`config.mk`:
```
export PLATFORM = ihp-sg13g2
export DESIGN_NAME = mem_port_arbiter_flat
export DESIGN_NICKNAME = d
export VERILOG_FILES = /design/src/rtl/mem_port_arbiter_if.sv /design/src/rtl/mem_port_arbiter.sv /design/src/flat_wrapper.sv
export SDC_FILE = /design/constraint.sdc
export NUM_CORES = 1
export LEC_CHECK = 0
export BUFFER_PORTS_ARGS = -buffer_cell sg13g2_buf_2
export CAP_MARGIN = 20
export CORE_ASPECT_RATIO = 1.1
export CORE_MARGIN = 24
export CORE_UTILIZATION = 40
export DETAILED_ROUTE_END_ITERATION = 10
export MAX_ROUTING_LAYER = Metal4
export PLACE_DENSITY = 0.64
export SETUP_SLACK_MARGIN = 0.05
export SLEW_MARGIN = 20
export SYNTH_ARGS = -nofsm -noshare
export SYNTH_HDL_FRONTEND = slang
export SYNTH_SLANG_ARGS = --single-unit
```
`constraint.sdc`:
```
create_clock -name clk -period 1.6 [get_ports clk]
set_clock_uncertainty 0.2 [all_clocks]
set_input_delay 0.08 -clock clk [delete_from_list [all_inputs] [get_ports clk]]
set_output_delay 0.08 -clock clk [all_outputs]
set_load 0.02 [all_outputs]
```
`src/rtl/mem_port_arbiter_if.sv`:
```
// rtl/mem_port_arbiter_if.sv - fetch/data requester ports and single-port memory bus of mem_port_arbiter
interface mem_port_arbiter_if #(
    parameter int AW = 32
);
    logic          if_req;
    logic [AW-1:0] if_addr;
    logic          if_gnt;
    logic          if_rvalid;
    logic [31:0]   if_rdata;

    logic          dm_req;
    logic          dm_we;
    logic [AW-1:0] dm_addr;
    logic [31:0]   dm_wdata;
    logic          dm_gnt;
    logic          dm_rvalid;
    logic [31:0]   dm_rdata;

    logic          mem_en;
    logic          mem_we;
    logic [AW-1:0] mem_addr;
    logic [31:0]   mem_wdata;
    logic [31:0]   mem_rdata;

    logic          stall_if;
    logic          stall_dm;

    // Arbiter side: serves the two requesters and drives the memory.
    modport slave (
        input  if_req, if_addr, dm_req, dm_we, dm_addr, dm_wdata, mem_rdata,
        output if_gnt, if_rvalid, if_rdata, dm_gnt, dm_rvalid, dm_rdata,
        output mem_en, mem_we, mem_addr, mem_wdata, stall_if, stall_dm
    );

    // Environment side: fetch unit, data stage and memory model.
    modport master (
        output if_req, if_addr, dm_req, dm_we, dm_addr, dm_wdata, mem_rdata,
        input  if_gnt, if_rvalid, if_rdata, dm_gnt, dm_rvalid, dm_rdata,
        input  mem_en, mem_we, mem_addr, mem_wdata, stall_if, stall_dm
    );
endinterface

```
`src/rtl/mem_port_arbiter.sv`:
```
// rtl/mem_port_arbiter.sv - fetch/data arbiter onto a single-port memory; ARB_ROUND_ROBIN_EN selects round-robin over fixed data priority
module mem_port_arbiter #(
    parameter int LATENCY = 2,
    parameter int AW      = 32
) (
    input  logic              clk,
    input  logic              rst,
    mem_port_arbiter_if.slave bus
);

    typedef enum logic [1:0] {
        IDLE  = 2'd0,
        ISSUE = 2'd1,
        WAIT  = 2'd2
    } state_t;

    localparam logic [2:0] LAT_M1 = 3'(LATENCY - 1);

    state_t        state;
    logic [2:0]    cnt;
    logic          own_dm;
    logic          we_q;
    logic          mem_en_q;
    logic          mem_we_q;
    logic          done_q;
    logic [AW-1:0] addr_q;
    logic [31:0]   wdata_q;
    logic [31:0]   if_rdata_q;
    logic [31:0]   dm_rdata_q;
    logic          pick_dm;
    logic          any_req;
    logic          grant;

`ifdef ARB_ROUND_ROBIN_EN
    logic          last_dm;

    // On a tie the port that was not served last wins.
    always_comb begin
        pick_dm = bus.dm_req & (~bus.if_req | ~last_dm);
    end
`else
    // Data stage always beats instruction fetch.
    always_comb begin
        pick_dm = bus.dm_req;
    end
`endif

    assign any_req = bus.if_req | bus.dm_req;
    assign grant   = (state == IDLE) & any_req & ~rst;

    assign bus.if_gnt = grant & ~pick_dm;
    assign bus.dm_gnt = grant & pick_dm;

    // Single transaction FSM; done_q is pre-decoded one cycle early so the
    // completion strobe comes straight from a flop in the cycle counter==0.
    always_ff @(posedge clk) begin
        if (rst) begin
            state      <= IDLE;
            cnt        <= 3'd0;
            own_dm     <= 1'b0;
            we_q       <= 1'b0;
            mem_en_q   <= 1'b0;
            mem_we_q   <= 1'b0;
            done_q     <= 1'b0;
            addr_q     <= '0;
            wdata_q    <= 32'd0;
            if_rdata_q <= 32'd0;
            dm_rdata_q <= 32'd0;
`ifdef ARB_ROUND_ROBIN_EN
            last_dm    <= 1'b1;
`endif
        end else begin
            mem_en_q <= 1'b0;
            mem_we_q <= 1'b0;
            done_q   <= 1'b0;

            if (done_q) begin
                if (!own_dm) begin
                    if_rdata_q <= bus.mem_rdata;
                end else if (!we_q) begin
                    dm_rdata_q <= bus.mem_rdata;
                end
            end

            case (state)
                IDLE: begin
                    if (any_req) begin
                        own_dm   <= pick_dm;
                        mem_en_q <= 1'b1;
                        mem_we_q <= pick_dm & bus.dm_we;
                        if (pick_dm) begin
                            addr_q  <= bus.dm_addr;
                            we_q    <= bus.dm_we;
                            wdata_q <= bus.dm_wdata;
                        end else begin
                            addr_q  <= bus.if_addr;
                            we_q    <= 1'b0;
                        end
`ifdef ARB_ROUND_ROBIN_EN
                        last_dm  <= pick_dm;
`endif
                        state    <= ISSUE;
                    end
                end
                ISSUE: begin
                    cnt    <= LAT_M1;
                    done_q <= (LAT_M1 == 3'd0);
                    state  <= WAIT;
                end
                WAIT: begin
                    if (cnt == 3'd0) begin
                        state <= IDLE;
                    end else begin
                        cnt    <= cnt - 3'd1;
                        done_q <= (cnt == 3'd1);
                    end
                end
                default: begin
                    state <= IDLE;
                end
            endcase
        end
    end

    assign bus.mem_en    = mem_en_q;
    assign bus.mem_we    = mem_we_q;
    assign bus.mem_addr  = addr_q;
    assign bus.mem_wdata = wdata_q;

    assign bus.if_rvalid = done_q & ~own_dm;
    assign bus.dm_rvalid = done_q & own_dm;

    // Read data is forwarded from memory in the completion cycle, held otherwise.
    assign bus.if_rdata  = bus.if_rvalid ? bus.mem_rdata : if_rdata_q;
    assign bus.dm_rdata  = (bus.dm_rvalid & ~we_q) ? bus.mem_rdata : dm_rdata_q;

    assign bus.stall_if  = bus.if_req & ~bus.if_rvalid;
    assign bus.stall_dm  = bus.dm_req & ~bus.dm_rvalid;

endmodule

```
`src/flat_wrapper.sv`:
```
// flat-port wrapper written by rule: the top's interface ports become plain ports
module mem_port_arbiter_flat 
#(
    parameter int LATENCY = 2,
    parameter int AW      = 32
)
  (clk, rst, bus_if_req, bus_if_addr, bus_dm_req, bus_dm_we, bus_dm_addr, bus_dm_wdata, bus_mem_rdata, bus_if_gnt, bus_if_rvalid, bus_if_rdata, bus_dm_gnt, bus_dm_rvalid, bus_dm_rdata, bus_mem_en, bus_mem_we, bus_mem_addr, bus_mem_wdata, bus_stall_if, bus_stall_dm);
  mem_port_arbiter_if #(.AW(AW)) bus_i ();
  input  logic clk;
  input  logic rst;
  input wire logic [$bits(bus_i.if_req)-1:0] bus_if_req;
  input wire logic [$bits(bus_i.if_addr)-1:0] bus_if_addr;
  input wire logic [$bits(bus_i.dm_req)-1:0] bus_dm_req;
  input wire logic [$bits(bus_i.dm_we)-1:0] bus_dm_we;
  input wire logic [$bits(bus_i.dm_addr)-1:0] bus_dm_addr;
  input wire logic [$bits(bus_i.dm_wdata)-1:0] bus_dm_wdata;
  input wire logic [$bits(bus_i.mem_rdata)-1:0] bus_mem_rdata;
  output wire logic [$bits(bus_i.if_gnt)-1:0] bus_if_gnt;
  output wire logic [$bits(bus_i.if_rvalid)-1:0] bus_if_rvalid;
  output wire logic [$bits(bus_i.if_rdata)-1:0] bus_if_rdata;
  output wire logic [$bits(bus_i.dm_gnt)-1:0] bus_dm_gnt;
  output wire logic [$bits(bus_i.dm_rvalid)-1:0] bus_dm_rvalid;
  output wire logic [$bits(bus_i.dm_rdata)-1:0] bus_dm_rdata;
  output wire logic [$bits(bus_i.mem_en)-1:0] bus_mem_en;
  output wire logic [$bits(bus_i.mem_we)-1:0] bus_mem_we;
  output wire logic [$bits(bus_i.mem_addr)-1:0] bus_mem_addr;
  output wire logic [$bits(bus_i.mem_wdata)-1:0] bus_mem_wdata;
  output wire logic [$bits(bus_i.stall_if)-1:0] bus_stall_if;
  output wire logic [$bits(bus_i.stall_dm)-1:0] bus_stall_dm;
  assign bus_i.if_req = bus_if_req;
  assign bus_i.if_addr = bus_if_addr;
  assign bus_i.dm_req = bus_dm_req;
  assign bus_i.dm_we = bus_dm_we;
  assign bus_i.dm_addr = bus_dm_addr;
  assign bus_i.dm_wdata = bus_dm_wdata;
  assign bus_i.mem_rdata = bus_mem_rdata;
  assign bus_if_gnt = bus_i.if_gnt;
  assign bus_if_rvalid = bus_i.if_rvalid;
  assign bus_if_rdata = bus_i.if_rdata;
  assign bus_dm_gnt = bus_i.dm_gnt;
  assign bus_dm_rvalid = bus_i.dm_rvalid;
  assign bus_dm_rdata = bus_i.dm_rdata;
  assign bus_mem_en = bus_i.mem_en;
  assign bus_mem_we = bus_i.mem_we;
  assign bus_mem_addr = bus_i.mem_addr;
  assign bus_mem_wdata = bus_i.mem_wdata;
  assign bus_stall_if = bus_i.stall_if;
  assign bus_stall_dm = bus_i.stall_dm;
  mem_port_arbiter #(.LATENCY(LATENCY), .AW(AW)) u_core (.clk(clk), .rst(rst), .bus(bus_i));
endmodule
```
`ihp-sg13g2_excerpts/config.mk`:
```
# Some lines of ihp-sg13g2/config.mk
# A value set with ?= is a default, which the design's own settings replace.
export DONT_USE_CELLS += \
sg13g2_lgcp_1 \
sg13g2_sighold \
sg13g2_slgcp_1 \
sg13g2_dfrbp_2
export CORE_MARGIN ?= 17.5
export PLACE_DENSITY ?= 0.65
export MIN_ROUTING_LAYER    ?= Metal2
export MAX_ROUTING_LAYER    ?= Metal5
```
`ihp-sg13g2_excerpts/tech.lef`:
```
# Some lines of ihp-sg13g2/lef/sg13g2_tech.lef
LAYER Metal1
  TYPE ROUTING ;
  DIRECTION HORIZONTAL ;
  PITCH 0.42 ;
  WIDTH 0.16 ;
END Metal1
LAYER Metal2
  TYPE ROUTING ;
  DIRECTION VERTICAL ;
  PITCH 0.48 ;
  WIDTH 0.20 ;
END Metal2
LAYER Metal3
  TYPE ROUTING ;
  DIRECTION HORIZONTAL ;
  PITCH 0.42 ;
  WIDTH 0.20 ;
END Metal3
LAYER Metal4
  TYPE ROUTING ;
  DIRECTION VERTICAL ;
  PITCH 0.48 ;
  WIDTH 0.20 ;
END Metal4
LAYER Metal5
  TYPE ROUTING ;
  DIRECTION HORIZONTAL ;
  PITCH 0.42 ;
  WIDTH 0.20 ;
END Metal5
# Some lines of ihp-sg13g2/lef/sg13g2_stdcell.lef
SITE CoreSite
  CLASS CORE ;
  SIZE 0.48 BY 3.78 ;
END CoreSite
```
`ihp-sg13g2_excerpts/setRC.tcl`:
```
# Some lines of ihp-sg13g2/setRC.tcl
# Resistance in kohm and capacitance in pF, per um of wire. Final timing uses extracted values instead.
set_layer_rc -layer Metal2 -resistance 2.53519E-03 -capacitance 1.69121E-04
set_layer_rc -layer Metal3 -resistance 1.54329E-03 -capacitance 1.82832E-04
set_layer_rc -layer Metal4 -resistance 6.31424E-04 -capacitance 1.66454E-04
set_layer_rc -layer Metal5 -resistance 6.84051E-04 -capacitance 8.57431E-05
set_wire_rc -signal -resistance 2.07259E-03 -capacitance 1.73072E-04
set_wire_rc -clock -resistance 2.48603E-03 -capacitance 1.44812E-04
```
`ihp-sg13g2_excerpts/cells.lib`:
```
/* An excerpt, not the whole library; the values are those that the flow read. It holds, for a
   selection of cell families, the type with the most total area after synthesis of run 1. Some
   cells of the worst setup path after synthesis of run 1 are included. Delay tables are given for
   some arcs of that path, cut to the rows and columns near its slews and loads. Of an arc's
   conditions, only those that set its delay on the path are kept. Everything else is left out. */
/* ihp-sg13g2/lib/sg13g2_stdcell_typ_1p20V_25C.lib */
library (sg13g2_stdcell_typ_1p20V_25C) {
  delay_model : table_lookup;
  capacitive_load_unit (1,pf);
  leakage_power_unit : "1pW";
  time_unit : "1ns";
  voltage_unit : "1V";
  nom_temperature : 25;
  nom_voltage : 1.2;
  operating_conditions (sg13g2_stdcell_typ_1p20V_25C) {
    process : 1;
    temperature : 25;
    voltage : 1.2;
  }
  lu_table_template (TIMING_DELAY_7x7ds1) {
    variable_1 : input_net_transition;
    variable_2 : total_output_net_capacitance;
  }
  cell (sg13g2_a21oi_1) {
    area : 9.072;
    cell_leakage_power : 114.477;
    pin (Y) {
      direction : "output";
      function : "!((A1*A2)+B1)";
      max_capacitance : 0.3;
    }
    pin (A1) {
      direction : "input";
      capacitance : 0.00301392;
    }
    pin (A2) {
      direction : "input";
      capacitance : 0.00304949;
    }
    pin (B1) {
      direction : "input";
      capacitance : 0.00287829;
    }
  }
  cell (sg13g2_buf_8) {
    area : 23.5872;
    cell_leakage_power : 692.69;
    pin (X) {
      direction : "output";
      function : "A";
      max_capacitance : 2.4;
      timing () {
        related_pin : "A";
        timing_sense : positive_unate;
        timing_type : combinational;
        cell_fall (TIMING_DELAY_7x7ds1) {
          index_1 ("0.0186, 0.0966, 0.174");
          index_2 ("0.001, 0.1872, 0.312");
          values ( \
            "0.0630408, 0.128584, 0.164302", \
            "0.100198, 0.166951, 0.202729", \
            "0.124937, 0.193854, 0.229647" \
          );
        }
      }
    }
    pin (A) {
      direction : "input";
      capacitance : 0.00856578;
    }
  }
  cell (sg13g2_dfrbpq_1) {
    area : 48.9888;
    cell_leakage_power : 510.516;
    pin (Q) {
      direction : "output";
      function : "IQ";
      max_capacitance : 0.3;
      timing () {
        related_pin : "CLK";
        timing_sense : non_unate;
        timing_type : rising_edge;
        cell_rise (TIMING_DELAY_7x7ds1) {
          index_1 ("0.0186, 0.0966, 0.174");
          index_2 ("0.001, 0.0234");
          values ( \
            "0.156312, 0.221556", \
            "0.193883, 0.259702", \
            "0.219552, 0.28525" \
          );
        }
      }
    }
    pin (CLK) {
      direction : "input";
      capacitance : 0.00276968;
    }
    pin (D) {
      direction : "input";
      capacitance : 0.00141962;
    }
    pin (RESET_B) {
      direction : "input";
      capacitance : 0.00508666;
    }
    ff (IQ,IQN) {
      clear : "RESET_B'";
      clocked_on : "CLK";
      next_state : "D";
    }
  }
  cell (sg13g2_mux2_1) {
    area : 18.144;
    cell_leakage_power : 246.339;
    pin (X) {
      direction : "output";
      function : "(!S*A0)+(S*A1)";
      max_capacitance : 0.3;
      timing () {
        related_pin : "S";
        timing_sense : negative_unate;
        timing_type : combinational;
        when : "(A0 * !A1)";
        cell_rise (TIMING_DELAY_7x7ds1) {
          index_1 ("0.0186, 0.0966");
          index_2 ("0.001, 0.0234");
          values ( \
            "0.115562, 0.184804", \
            "0.148863, 0.218209" \
          );
        }
      }
    }
    pin (A0) {
      direction : "input";
      capacitance : 0.00278055;
    }
    pin (A1) {
      direction : "input";
      capacitance : 0.00288461;
    }
    pin (S) {
      direction : "input";
      capacitance : 0.00505031;
    }
  }
  cell (sg13g2_nand3b_1) {
    area : 12.7008;
    pin (Y) {
      direction : "output";
      function : "!(!A_N*B*C)";
      max_capacitance : 0.3;
      timing () {
        related_pin : "C";
        timing_sense : negative_unate;
        timing_type : combinational;
        cell_fall (TIMING_DELAY_7x7ds1) {
          index_1 ("0.0186, 0.0966");
          index_2 ("0.001, 0.0234");
          values ( \
            "0.0602347, 0.196311", \
            "0.0852217, 0.226951" \
          );
        }
      }
    }
    pin (A_N) {
      direction : "input";
      capacitance : 0.00222256;
    }
    pin (B) {
      direction : "input";
      capacitance : 0.00297309;
    }
    pin (C) {
      direction : "input";
      capacitance : 0.00298984;
    }
  }
  cell (sg13g2_nor2b_1) {
    area : 9.072;
    pin (Y) {
      direction : "output";
      function : "!(A+!B_N)";
      max_capacitance : 0.3;
      timing () {
        related_pin : "B_N";
        timing_sense : positive_unate;
        timing_type : combinational;
        cell_rise (TIMING_DELAY_7x7ds1) {
          index_1 ("0.0186, 0.0966, 0.174, 0.3294");
          index_2 ("0.001, 0.0234");
          values ( \
            "0.0718906, 0.203199", \
            "0.105429, 0.236985", \
            "0.126989, 0.258726", \
            "0.15766, 0.290193" \
          );
        }
      }
    }
    pin (A) {
      direction : "input";
      capacitance : 0.00292348;
    }
    pin (B_N) {
      direction : "input";
      capacitance : 0.00226593;
    }
  }
  cell (sg13g2_nor3_1) {
    area : 9.072;
    cell_leakage_power : 95.0841;
    pin (Y) {
      direction : "output";
      function : "!(A+B+C)";
      max_capacitance : 0.3;
    }
    pin (A) {
      direction : "input";
      capacitance : 0.00301098;
    }
    pin (B) {
      direction : "input";
      capacitance : 0.00302226;
    }
    pin (C) {
      direction : "input";
      capacitance : 0.00289876;
    }
  }
}
```
# Use of the excerpt's cells after synthesis of run 1
synth_cell_usage:
  columns: ["cell", "count", "area_um2"]
  rows:
  - ["dfrbpq_1", 138, 6760.5]
  - ["mux2_1", 96, 1741.8]
  - ["a21oi_1", 69, 626.0]
  - ["nor3_1", 68, 616.9]
  - ["nor2b_1", 65, 589.7]
  - ["buf_8", 14, 330.2]
  - ["nand3b_1", 2, 25.4]
  - ["types not in the excerpt (18)", 146, 1344.4]
  - ["all cells", 598, 12034.9]

# Worst setup path after synthesis of run 1, arc by arc
# Ideal clock, no wire load.
synth_launch:
  kind: "register to register"
  launch_clk_at_ns: 0.0000
synth_path_arcs:
  columns: ["cell", "pins", "edges", "in_slew_ns", "load_cap_pF", "arc_delay_ns"]
  rows:
  - ["dfrbpq_1", "CLK->Q", "rise->rise", 0.0000, 0.0113, 0.1772]
  - ["nand3b_1", "C->Y", "rise->fall", 0.0566, 0.0026, 0.0822]
  - ["buf_2", "A->X", "fall->fall", 0.0521, 0.0353, 0.1231]
  - ["buf_8", "A->X", "fall->fall", 0.0658, 0.0500, 0.1030]
  - ["mux2_1", "S->X", "fall->rise", 0.0355, 0.0223, 0.1886]
  - ["nor2b_1", "B_N->Y", "rise->rise", 0.1030, 0.0014, 0.1096]
synth_path_end:
  t_arrival_ns: 0.7837
  t_required_ns: 1.2756
  setup_slack_ns: 0.4919

==> parameters.txt, run 1 <==
Parameter                              Value

Floorplanning
  Area enclosed by the die boundary    49100 µm²
  Well-Tap Cells    0
  Initial Util    41.0%
  Y dimension of the die    230 µm
  Die width    213 µm
  Area inside the core boundary    29300 µm²
  Number of rows in the core area    47
  Boundary pin count    269

Worst setup path
  Slack of the worst reg-to-reg path    0.13 ns
  Worst path arrival time    1.22 ns
  Required time of the worst setup path    1.32 ns
  Type of the worst setup path    flip-flop to output port
  Setup crit end kind    output port
  Slowest cell on the critical path    dfrbpq_2
  End of the worst register-to-register path    u_core.if_rdata_q[1]
  Critical Path Stages    6
  Critical Path End    bus_if_rdata[22]
  Cell chain of the critical path    nand2b_1, buf_4, buf_2, buf_8, mux2_1, buf_2
  Top delay family on crit path    buffers and inverters
  Path depth of the worst reg2reg path    6
  Cell repeated most along the worst path    buf_2
  Buffer and inverter count on the worst path    4
  Critical Path Start    u_core.own_dm
  CP Max Fanout    8
  Worst Setup Start Kind    flip-flop
  CP max stage delay    0.19 ns
  Worst reg2reg path startpoint    u_core.own_dm

Finish
  Ant diodes    0
  Final core utilization    68.2%
  Number of nets in the finished design    1388
  Number of non-filler instances in the completed layout    1263
  Layout fillers    1311
  Post-route cell area    20000 µm²
  Area added between synthesis and finish    66.3%
  Fraction of layout cells with a size suffix above 1    28.0%

STA
  Final-report setup violation count    0
  Final cycle utilization of the critical path    93.5%
  Worst max-slew margin expressed relative to the limit    87.7%
  Final hold viol count    0
  Timing-limited maximum frequency    668 MHz
  Final Slew Violations    0
  Slew at the pin with the worst max-slew slack    0.307 ns
  Unrepaired setup endpoints after global routing    true
  Worst hold slack across all endpoints    0.0662 ns
  Final period demand of the worst path    1.50 ns
  Pins over their fanout limit    1

Route
  Number of iterations in the first detailed-routing pass    5
  Total detailed-routing wirelength    34.6 mm
  Wire length on Metal4    590 µm
  Total Metal3 wirelength after detailed routing    15.0 mm
  Detailed-routing wirelength on Metal2    19.0 mm
  Number of design rule violations left after detail routing    0
  Routed vias/inst    5.09
  Routed vias    6431
  Antenna Nets Post-Route    0
  Average wire length per cell after detail routing    27.4 µm
  Initial DRC count    254

Power
  Power Dens Cells    516 nW/µm²
  Leakage power total    782 nW
  Maximum ir drop on the vdd rail    0.0141 V

Global route
  Antenna violations before repair    0
  Total congestion overflow after global routing    0
  Aggregate global-route resource usage    12.7%
  Number of global-route vias before repair    6922
  Maximum number of pins on one net before global-route repair    17
  Global-route wire length before repair    50.7 mm

Clock network
  TritonCTS Buffers    49
  Clock Pin Slew Worst Setup and Hold Paths    0.03 ns
  Buffer levels on the longest clock path    3
  Insertion delay to the later sink of the worst-skew pair    0.36 ns
  Clock sinks    138
  Buffer cell driving the clock tree root    buf_8
  CTS H-tree lvls    5
  CTS tree    done

Placed design
  Instance area after placement    15500 µm²
  Routability Congestion    0.738
  Final HPWL DP    24.3 mm
  Buffers added on ports    268
  Number of placed cells counting well taps    1033

Synth
  Number of synthesized register bits    138
  List of most frequent post-synthesis cells    dfrbpq_1 (138), mux2_1 (96), a21oi_1 (69), nor3_1 (68), nor2b_1 (65)
  Average cell area after synthesis    20.1 µm²
  Flip-flop cell with the highest count after synthesis    dfrbpq_1
  Number of warnings printed during yosys synthesis    1
  Syn Std Cell Area    12000 µm²
  Cells after synthesis    598
  Portion of the post-synthesis area used by sequential elements    56.2%
  Leading area contributor after synthesis    dfrbpq_1
  Top cells by area, synth    dfrbpq_1 (56%), mux2_1 (14%), a21oi_1 (5.2%), nor3_1 (5.1%), nor2b_1 (4.9%)
  Most common cell in the synthesized netlist    dfrbpq_1
  Share of the synthesized area in the top cell type    56.2%
  Number of distinct standard cells referenced by the synthesized netlist    25

Run status
  Run status    finished with violations
  Violated checks    max-fanout violations

Worst hold path
  Worst min-delay path class    input pin to flip-flop

Job
  Max capacitance violation total    0
-- routing by layer --
layer	GRT usage, %	part of all wire (%)	up-vias
Metal5	-	0	-
Metal3	14.6	43	88
Metal1	-	-	3390
Metal2	23.0	55	2953
Metal4	0.119	1.7	0
-- metrics by stage --
step	worst slack, ns	power (mW)	TNS (ns)
3_5_place_dp	0.191	5.84	0
5_1_grt	-0.00366	10.7	-0.00647
6_report	0.103	10.3	0
3_3_place_gp	0.256	5.83	0
4_1_cts	0.0315	10.3	0
2_1_floorplan	0.492	5.47	0
-- worst register-to-register path, delay by kind of cell (launching register included) --
kind / cells / stage delay (ns)
buffers and inverters: 3 / 0.62
DFF: 1 / 0.19
muxes: 1 / 0.19
and+or+nand+nor: 2 / 0.14
-- placed cells by master (no fill, tap or decap), types with 4 or more instances in the layout --
cell           Yosys  routed
buf_2             21     252
tiehi              1     138
nor2b_1           65      65
nor2_1             5       5
buf_4             11      10
buf_8             14      66
inv_1              4      14
mux2_1            96      93
nand2b_1           4       4
buf_16             0      16
o21ai_1           36      36
dlygate4sd3_1      0     142
nand3_1           33      33
dfrbpq_1         138     135
and2_1             4       4
a21oi_1           69      69
buf_1             15      93
nor3_1            68      68
-- sequential cells by signal, summed over array words and instances, names as in the netlist --
register / flops
u_core.bus.mem_en: 1
u_core.bus.mem_addr: 32
u_core.bus.mem_we: 1
u_core.own_dm: 1
u_core.done_q: 1
u_core.if_rdata_q: 32
u_core.dm_rdata_q: 32
u_core.bus.mem_wdata: 32
u_core.cnt: 3
u_core.we_q: 1
u_core.state: 2
-- power breakdown --
group / switching (mW) / internal, mW
clock network: 1.27 / 2.98
logic: 0.542 / 0.600
registers: 0.0564 / 4.88
-- layout make-up --
type | count | area [µm²] | area share (%)
Sequential cell | 138 | 6770 | 33.8
Timing Repair Buffer | 530 | 6200 | 31.0
Multi-Input combinational cell | 393 | 4460 | 22.3
Clock buffer | 49 | 1500 | 7.52
Tie cell | 138 | 1000 | 5.00
Clock inverter | 10 | 54.4 | 0.272
Inverter | 5 | 29.0 | 0.145
-- worst min path at each step --
| stage | startpoint | endpoint | slack, ns | cells after the start |
|---|---|---|---|---|
| after global placement | bus_dm_we | u_core.bus.mem_we | 0.05 | 3 |
| after detailed placement | bus_dm_we | u_core.bus.mem_we | 0.04 | 3 |
| after floorplan | bus_dm_we | u_core.bus.mem_we | -0.03 | 2 |
| after CTS | bus_dm_req | u_core.bus.mem_addr[18] | 0.04 | 5 |
| after global routing | bus_dm_req | u_core.bus.mem_addr[18] | 0.05 | 5 |
| final | bus_dm_req | u_core.bus.mem_wdata[17] | 0.07 | 5 |
-- kinds of logic (layout without fill, tap and decap cells) --
logic type / count (synthesis) / in the layout / share of synthesized area, %
AND/OR/NAND/NOR: 191 / 191 / 14.5
flip-flops: 138 / 138 / 56.2
other: 1 / 138 / 0.0603
multiplexers: 96 / 96 / 14.5
buffers and inverters: 66 / 594 / 6.80
AO/OA/AOI/OAI: 106 / 106 / 8.01
-- what timing repair did --
item / CTS / global route
gates cloned: 0 / 0
endpoints found under the setup margin: 52 / 55
setup buffers: 5 / 24
hold buffers: 142 / 0
resized for setup: 12 / 40
pin swaps: 1 / 2
hold endpoints to repair: 137 / 0
Note: power is estimated with default switching activity, not from simulation.
==> run 2: changes to the inputs <==
Settings changed: CORE_UTILIZATION 40 to 50, PLACE_DENSITY 0.64 to 0.78.
==> run 2 against run 1 <==
Compared with the run above:
- critical endpoint is now u_core.bus.mem_addr[19]
- largest cell class unchanged
- fmax fell by 1.8%
- via count rose by 9.8%
- power rose by 0.54%
- clock-buffer cell count did not move
- clock power rose by 0.9%
- cell area fell by 2.5%
- setup slack got worse by 0.028 ns
- die area fell by 16%
- register-to-register slack barely moved
- the run still ends with max-fanout violations unresolved
- non-clock buffer count fell by 22
- routed wire length rose by 15%
- sequential share of layout area rose by 0.84 points
==> parameters.txt, run 2 (synthesis results as in run 1) <==
Parameter                              Value

Run status
  Run status    finished with violations (unchanged)
  Violated checks    max-fanout violations (unchanged)

Finish
  Number of nets in the finished design    1366 (was 1388)
  Area added between synthesis and finish    62.2% (was 66.3%)
  Fraction of layout cells with a size suffix above 1    28.8% (was 28.0%)
  Storage element area    6760 µm² (was 6770 µm²)
  Multi-input combinational cell area    4500 µm² (was 4460 µm²)
  Most common library cell in the layout ignoring fill and taps    buf_2 (unchanged)
  Final core utilization    83.2% (was 68.2%)
  Most used cells in the layout excluding fill and tap cells    buf_2 (271), tiehi (138), dfrbpq_1 (137), dlygate4sd3_1 (133), mux2_1 (90) (was buf_2 (252), dlygate4sd3_1 (142), tiehi (138), dfrbpq_1 (135))
  Ant diodes    0 (unchanged)
  Layout fillers    768 (was 1311)

Route
  Routed vias/inst    5.69 (was 5.09)
  Number of design rule violations left after detail routing    0 (unchanged)
  Wire length on Metal4    2.67 mm (was 590 µm)
  Routed vias    7061 (was 6431)
  Initial DRC count    537 (was 254)
  Number of iterations in the first detailed-routing pass    4 (was 5)
  Total detailed-routing wirelength    39.7 mm (was 34.6 mm)
  Total Metal3 wirelength after detailed routing    15.5 mm (was 15.0 mm)
  Antenna Nets Post-Route    0 (unchanged)
  Detailed-routing wirelength on Metal2    21.6 mm (was 19.0 mm)
  Average wire length per cell after detail routing    32.0 µm (was 27.4 µm)

Job
  Max capacitance violation total    0 (unchanged)

Floorplanning
  Initial Util    51.3% (was 41.0%)
  Die width    196 µm (was 213 µm)
  Well-Tap Cells    0 (unchanged)
  Area inside the core boundary    23500 µm² (was 29300 µm²)
  Boundary pin count    269 (unchanged)
  Y dimension of the die    211 µm (was 230 µm)
  Number of rows in the core area    42 (was 47)
  Area enclosed by the die boundary    41300 µm² (was 49100 µm²)

Clock network
  Buffer levels on the longest clock path    3 (unchanged)
  Clock Pin Slew Worst Setup and Hold Paths    0.03 ns (about the same)
  CTS H-tree lvls    5 (unchanged)
  CTS tree    done (unchanged)
  Insertion delay to the later sink of the worst-skew pair    0.36 ns (about the same)
  Buffer cell driving the clock tree root    buf_8 (unchanged)
  Clock sinks    138 (unchanged)
  TritonCTS Buffers    49 (unchanged)

Global route
  Maximum number of pins on one net before global-route repair    17 (unchanged)
  Aggregate global-route resource usage    17.0% (was 12.7%)
  Number of global-route vias before repair    7154 (was 6922)
  Antenna violations before repair    0 (unchanged)
  Total congestion overflow after global routing    0 (unchanged)
  Global-route wire length before repair    56.9 mm (was 50.7 mm)

STA
  Timing-limited maximum frequency    656 MHz (was 668 MHz)
  Slew at the pin with the worst max-slew slack    0.241 ns (was 0.307 ns)
  Worst max-slew margin expressed relative to the limit    90.4% (was 87.7%)
  Final hold viol count    0 (unchanged)
  Setup TNS    0 ns (unchanged)
  Final-report setup violation count    0 (unchanged)
  Pins over their fanout limit    1 (unchanged)
  Final cycle utilization of the critical path    95.3% (was 93.5%)
  Unrepaired setup endpoints after global routing    true (unchanged)
  Final Slew Violations    0 (unchanged)
  Final period demand of the worst path    1.52 ns (was 1.50 ns)

Placed design
  Routability Congestion    0.760 (was 0.738)
  Final HPWL DP    24.2 mm (was 24.3 mm)
  Buffers added on ports    268 (unchanged)

Worst setup path
  Setup crit end kind    flip-flop (was output port)
  Worst Setup Start Kind    input pin (was flip-flop)
  Path depth of the worst reg2reg path    5 (was 6)
  Worst path arrival time    1.51 ns (was 1.22 ns)
  CP Max Fanout    8 (unchanged)
  Slack of the worst reg-to-reg path    0.12 ns (was 0.13 ns)
  Worst reg2reg path startpoint    u_core.state[1] (was u_core.own_dm)
  End of the worst register-to-register path    u_core.bus.mem_addr[23] (was u_core.if_rdata_q[1])
  Required time of the worst setup path    1.59 ns (was 1.32 ns)
  Type of the worst setup path    input pin to flip-flop (was flip-flop to output port)

Worst hold path
  Worst min-delay path class    input pin to flip-flop (unchanged)
  Hold path cells    4 (was 5)
  Hold endpoint    u_core.bus.mem_wdata[26] (was u_core.bus.mem_wdata[17])
  Worst Min Path Start    bus_dm_wdata[26] (was bus_dm_req)

Power
  Portion of total power attributed to combinational logic    11.1% (about the same)
  Part of the total power dissipated in the clock network    41.3% (was 41.1%)
  Leakage power total    457 nW (was 782 nW)
  Design internal power    8.41 mW (was 8.46 mW)
  Maximum ir drop on the vdd rail    0.00957 V (was 0.0141 V)
  Power Dens Cells    532 nW/µm² (was 516 nW/µm²)
  Relative contribution of sequential cells to total power    47.6% (was 47.8%)
  Switching power share of the total    19.0% (was 18.1%)
  Net switching power    1.97 mW (was 1.87 mW)
[run 2: changes by cell type in the layout (fill, tap and decap cells not counted)]
cell and delta:
buf_1 -10, buf_2 +19, buf_4 -4, buf_8 -18
dfrbpq_1 +2, dfrbpq_2 -2, dlygate4sd3_1 -9, mux2_1 -3
mux2_2 +3, nand2b_1 -1, nand2b_2 +1, nor3_1 -4
nor3_2 +4
[run 2: worst max-delay path by stage]
stage	startpoint	endpoint	depth (start not counted)
after global routing	u_core.done_q	bus_dm_rdata[10]	5
final	bus_dm_req	u_core.bus.mem_addr[19]	8
after floorplan	u_core.own_dm	u_core.dm_rdata_q[31]	5
after CTS	u_core.own_dm	bus_dm_rdata[16]	5
after global placement	u_core.own_dm	u_core.if_rdata_q[15]	4
after detailed placement	u_core.own_dm	u_core.if_rdata_q[21]	5
[run 2: layout make-up]
type | count | share of cell area, %
clock buffers | 49 | 7.71
repair buffers | 508 | 29.1
inverters | 5 | 0.149
tie cells | 138 | 5.13
clock inverters | 10 | 0.279
flip-flops and latches | 138 | 34.6
multi-input cells | 393 | 23.0
[run 2: metal layers]
metal   global-route usage (%)  vias to the layer above  share of wire (%)
Metal2                    32.3                     3365                 54
Metal5                       -                        -                  0
Metal4                    1.49                        0                6.7
Metal1                       -                     3343                  -
Metal3                    17.0                      353                 39
[run 2: power by group through the flow]
stage / clock network (mW) / registers (mW) / logic, mW
2_1_floorplan: 0 / 5.04 / 0.437
3_3_place_gp: 0 / 4.97 / 0.821
3_5_place_dp: 0 / 4.97 / 0.832
4_1_cts: 4.26 / 4.94 / 1.05
5_1_grt: 4.48 / 4.95 / 1.22
6_report: 4.29 / 4.95 / 1.15
[run 2: through the flow]
| step | hold slack [ns] | cells | power (mW) | setup slack [ns] | instance area, µm² |
|---|---|---|---|---|---|
| after floorplan | -0.0334 | 735 | 5.47 | 0.492 | 13000 |
| after global placement | 0.0495 | 1028 | 5.79 | 0.290 | 15400 |
| after detailed placement | 0.0512 | 1028 | 5.80 | 0.254 | 15400 |
| after CTS | 0.0489 | 1223 | 10.2 | 0.0562 | 19200 |
| after global routing | 0.0568 | 1241 | 10.7 | 0.0288 | 19500 |
| final | 0.0765 | 1241 | 10.4 | 0.0756 | 19500 |
[run 2: timing repair]
item,in CTS,in global routing
pin swaps,0,2
hold buffers,133,0
setup endpoints to repair,43,73
hold endpoints to repair,137,0
setup buffers,3,18
resized for setup,9,35
[run 2: worst max-delay path, stage by stage]
cell and delay (ns):
dlygate4sd3_1 0.37, buf_2 0.11, buf_8 0.10, buf_2 0.10, mux2_1 0.14, dlygate4sd3_1 0.36
nor3_1 0.04, nor3_1 0.20
==> run 3: changes to the inputs <==
Settings changed: CORE_ASPECT_RATIO 1.1 to default, GPL_TIMING_DRIVEN from default to 0.
==> run 3 against run 2 <==
Compared with the run above:
- the run still ends with max-fanout violations unresolved
- worst hold slack got worse by 0.0039 ns
- setup slack got worse by 0.046 ns
- core utilization rose by 3.3 points
- global-route usage rose by 1.1 points
- die area barely moved
- power rose by 2.0%
- cell area rose by 3.8%
- clock power barely moved
- critical path type unchanged
- sequential power barely moved
- highest routed layer unchanged
==> parameters.txt, run 3 (synthesis results as in run 1) <==
Parameter                              Value

STA
  Timing-limited maximum frequency    637 MHz (was 656 MHz)
  Final-report setup violation count    0 (unchanged)
  Pins over their fanout limit    1 (unchanged)
  Unrepaired setup endpoints after global routing    true (unchanged)
  Worst max-slew margin expressed relative to the limit    90.9% (was 90.4%)
  Final cycle utilization of the critical path    98.1% (was 95.3%)
  Final Slew Violations    0 (unchanged)
  Final period demand of the worst path    1.57 ns (was 1.52 ns)
  Worst hold slack across all endpoints    0.0726 ns (was 0.0765 ns)
  Slew at the pin with the worst max-slew slack    0.229 ns (was 0.241 ns)
  Final setup slack of the worst path    0.0300 ns (was 0.0756 ns)
  Final hold viol count    0 (unchanged)

Finish
  Area added between synthesis and finish    68.4% (was 62.2%)
  Most common library cell in the layout ignoring fill and taps    buf_2 (unchanged)
  Layout fillers    677 (was 768)
  Most used cells in the layout excluding fill and tap cells    buf_2 (282), dlygate4sd3_1 (138), tiehi (138), dfrbpq_1 (135), mux2_1 (90) (was buf_2 (271), tiehi (138), dfrbpq_1 (137), dlygate4sd3_1 (133), mux2_1 (90))
  Ant diodes    0 (unchanged)
  Number of nets in the finished design    1393 (was 1366)
  Number of non-filler instances in the completed layout    1268 (was 1241)
  Fraction of layout cells with a size suffix above 1    31.8% (was 28.8%)
  Final core utilization    86.5% (was 83.2%)

Worst setup path
  Slack of the worst reg-to-reg path    0.11 ns (was 0.12 ns)
  Type of the worst setup path    input pin to flip-flop (unchanged)
  End of the worst register-to-register path    u_core.bus.mem_addr[11] (was u_core.bus.mem_addr[23])
  Path depth of the worst reg2reg path    9 (was 5)
  Critical Path End    u_core.bus.mem_addr[30] (was u_core.bus.mem_addr[19])
  Required time of the worst setup path    1.64 ns (was 1.59 ns)
  Worst Setup Start Kind    input pin (unchanged)
  CP max stage delay    0.40 ns (was 0.37 ns)
  Setup crit end kind    flip-flop (unchanged)
  Worst reg2reg path startpoint    u_core.state[1] (unchanged)
  Slowest cell on the critical path    dlygate4sd3_1 (unchanged)
  Cell chain of the critical path    dlygate4sd3_1, buf_4, buf_2, buf_2, mux2_1, dlygate4sd3_1, nor3_1, nor3_1 (was dlygate4sd3_1, buf_2, buf_8, buf_2, mux2_1, dlygate4sd3_1, nor3_1, nor3_1)
  Critical Path Start    bus_dm_req (unchanged)
  Worst path arrival time    1.61 ns (was 1.51 ns)
  CP Max Fanout    8 (unchanged)

Power
  Leakage power total    434 nW (was 457 nW)
  Maximum ir drop on the vdd rail    0.0127 V (was 0.00957 V)
  Switching power share of the total    19.6% (was 19.0%)
  Overall power after layout    10.6 mW (was 10.4 mW)
  Relative contribution of sequential cells to total power    46.7% (was 47.6%)
  Design internal power    8.52 mW (was 8.41 mW)
  Net switching power    2.08 mW (was 1.97 mW)
  Portion of total power attributed to combinational logic    12.5% (was 11.1%)
  Part of the total power dissipated in the clock network    40.8% (was 41.3%)
  Power Dens Cells    523 nW/µm² (was 532 nW/µm²)

Clock network
  CTS tree    done (unchanged)
  Clock sinks    138 (unchanged)
  Buffer levels on the longest clock path    3 (unchanged)
  CTS H-tree lvls    5 (unchanged)
  TritonCTS Buffers    49 (unchanged)
  Clock Pin Slew Worst Setup and Hold Paths    0.03 ns (about the same)
  Insertion delay to the later sink of the worst-skew pair    0.37 ns (was 0.36 ns)
  Buffer cell driving the clock tree root    buf_8 (unchanged)

Route
  Average wire length per cell after detail routing    35.3 µm (was 32.0 µm)
  Routed vias    7533 (was 7061)
  Routed vias/inst    5.94 (was 5.69)
  Number of design rule violations left after detail routing    0 (unchanged)
  Initial DRC count    693 (was 537)
  Antenna Nets Post-Route    0 (unchanged)
  Number of iterations in the first detailed-routing pass    5 (was 4)
  Total detailed-routing wirelength    44.8 mm (was 39.7 mm)

Placed design
  Buffers added on ports    266 (was 268)
  Dpl ws    -0.00191 ns (was 0.254 ns)
  Routability Congestion    0.750 (was 0.760)
  Number of placed cells counting well taps    1052 (was 1028)
  Final HPWL DP    25.8 mm (was 24.2 mm)

Worst hold path
  Worst min-delay path class    input pin to flip-flop (unchanged)

Floorplanning
  Area enclosed by the die boundary    41300 µm² (about the same)
  Initial Util    51.3% (about the same)
  Die width    203 µm (was 196 µm)
  Y dimension of the die    203 µm (was 211 µm)
  Well-Tap Cells    0 (unchanged)
  Boundary pin count    269 (unchanged)
  Number of rows in the core area    40 (was 42)
  Area inside the core boundary    23400 µm² (was 23500 µm²)

Global route
  Total congestion overflow after global routing    0 (unchanged)
  Maximum number of pins on one net before global-route repair    17 (unchanged)
  Global-route wire length before repair    59.8 mm (was 56.9 mm)
  Number of global-route vias before repair    7315 (was 7154)
  Aggregate global-route resource usage    18.0% (was 17.0%)
  Antenna violations before repair    0 (unchanged)

Job
  Max capacitance violation total    0 (unchanged)

Run status
  Run status    finished with violations (unchanged)
  Violated checks    max-fanout violations (unchanged)
==> run 3: changes by cell type in the layout (fill, tap and decap cells not counted), moves of 2 or more <==
cell | previous run | this run
buf_1 | 83 | 66
nor3_2 | 5 | 9
dfrbpq_1 | 137 | 135
dfrbpq_2 | 1 | 3
buf_2 | 271 | 282
buf_8 | 48 | 68
buf_16 | 16 | 18
nor3_1 | 64 | 60
dlygate4sd3_1 | 133 | 138
buf_4 | 6 | 11
==> run 3: worst min-delay path by stage <==
stage	from	end	slack, ns	cells after the start
finish	bus_dm_wdata[15]	u_core.bus.mem_wdata[15]	0.07	4
global route	bus_dm_wdata[18]	u_core.bus.mem_wdata[18]	0.06	4
CTS	rst	u_core.bus.mem_addr[1]	0.02	4
detailed placement	bus_dm_we	u_core.bus.mem_we	0.04	3
global placement	bus_dm_we	u_core.bus.mem_we	0.05	3
floorplan	bus_dm_we	u_core.bus.mem_we	-0.03	2
==> run 3: timing repair <==
action,in CTS,in global routing
setup buffers,9,10
resized for setup,30,51
pin swaps,4,4
endpoints found under the hold margin,133,1
hold buffers,139,1
endpoints found under the setup margin,81,55
==> run 3: per-stage QoR <==
stage	instance area [µm²]	TNS, ns
CTS	19900	0
floorplan	13000	0
finish	20300	0
global placement	15400	0
detailed placement	15800	-0.00191
global route	20300	0
==> run 3: power groups by stage <==
stage,clock [mW],sequential (mW),combinational (mW)
after global routing,4.51,4.95,1.40
after CTS,4.26,4.93,1.18
after floorplan,0,5.04,0.437
after global placement,0,4.96,0.864
after detailed placement,0,4.97,0.917
final,4.32,4.94,1.33
==> run 3: routing by layer <==
metal   wire length [µm]  global-route usage, %  up-vias
Metal1                 -                      -     3395
Metal2             23500                   33.9     3615
Metal3             17400                   18.4      523
Metal4              3930                   1.72        0
Metal5                 0                      -        -
==> run 3: critical path, delay by kind of cell <==
family,cells,cell delay [ns]
multiplexers,1,0.19
buffers and inverters,5,1.14
AND/OR/NAND/NOR,2,0.21
==> run 3: layout make-up <==
cell class	count	area [µm²]	area share, %
Buffer	61	853	4.21
Multi-Input combinational cell	393	4530	22.4
Inverter	5	29.0	0.143
Clock inverter	10	54.4	0.269
Clock buffer	49	1500	7.42
Timing Repair Buffer	474	5530	27.3
Tie cell	138	1000	4.94
Sequential cell	138	6770	33.4
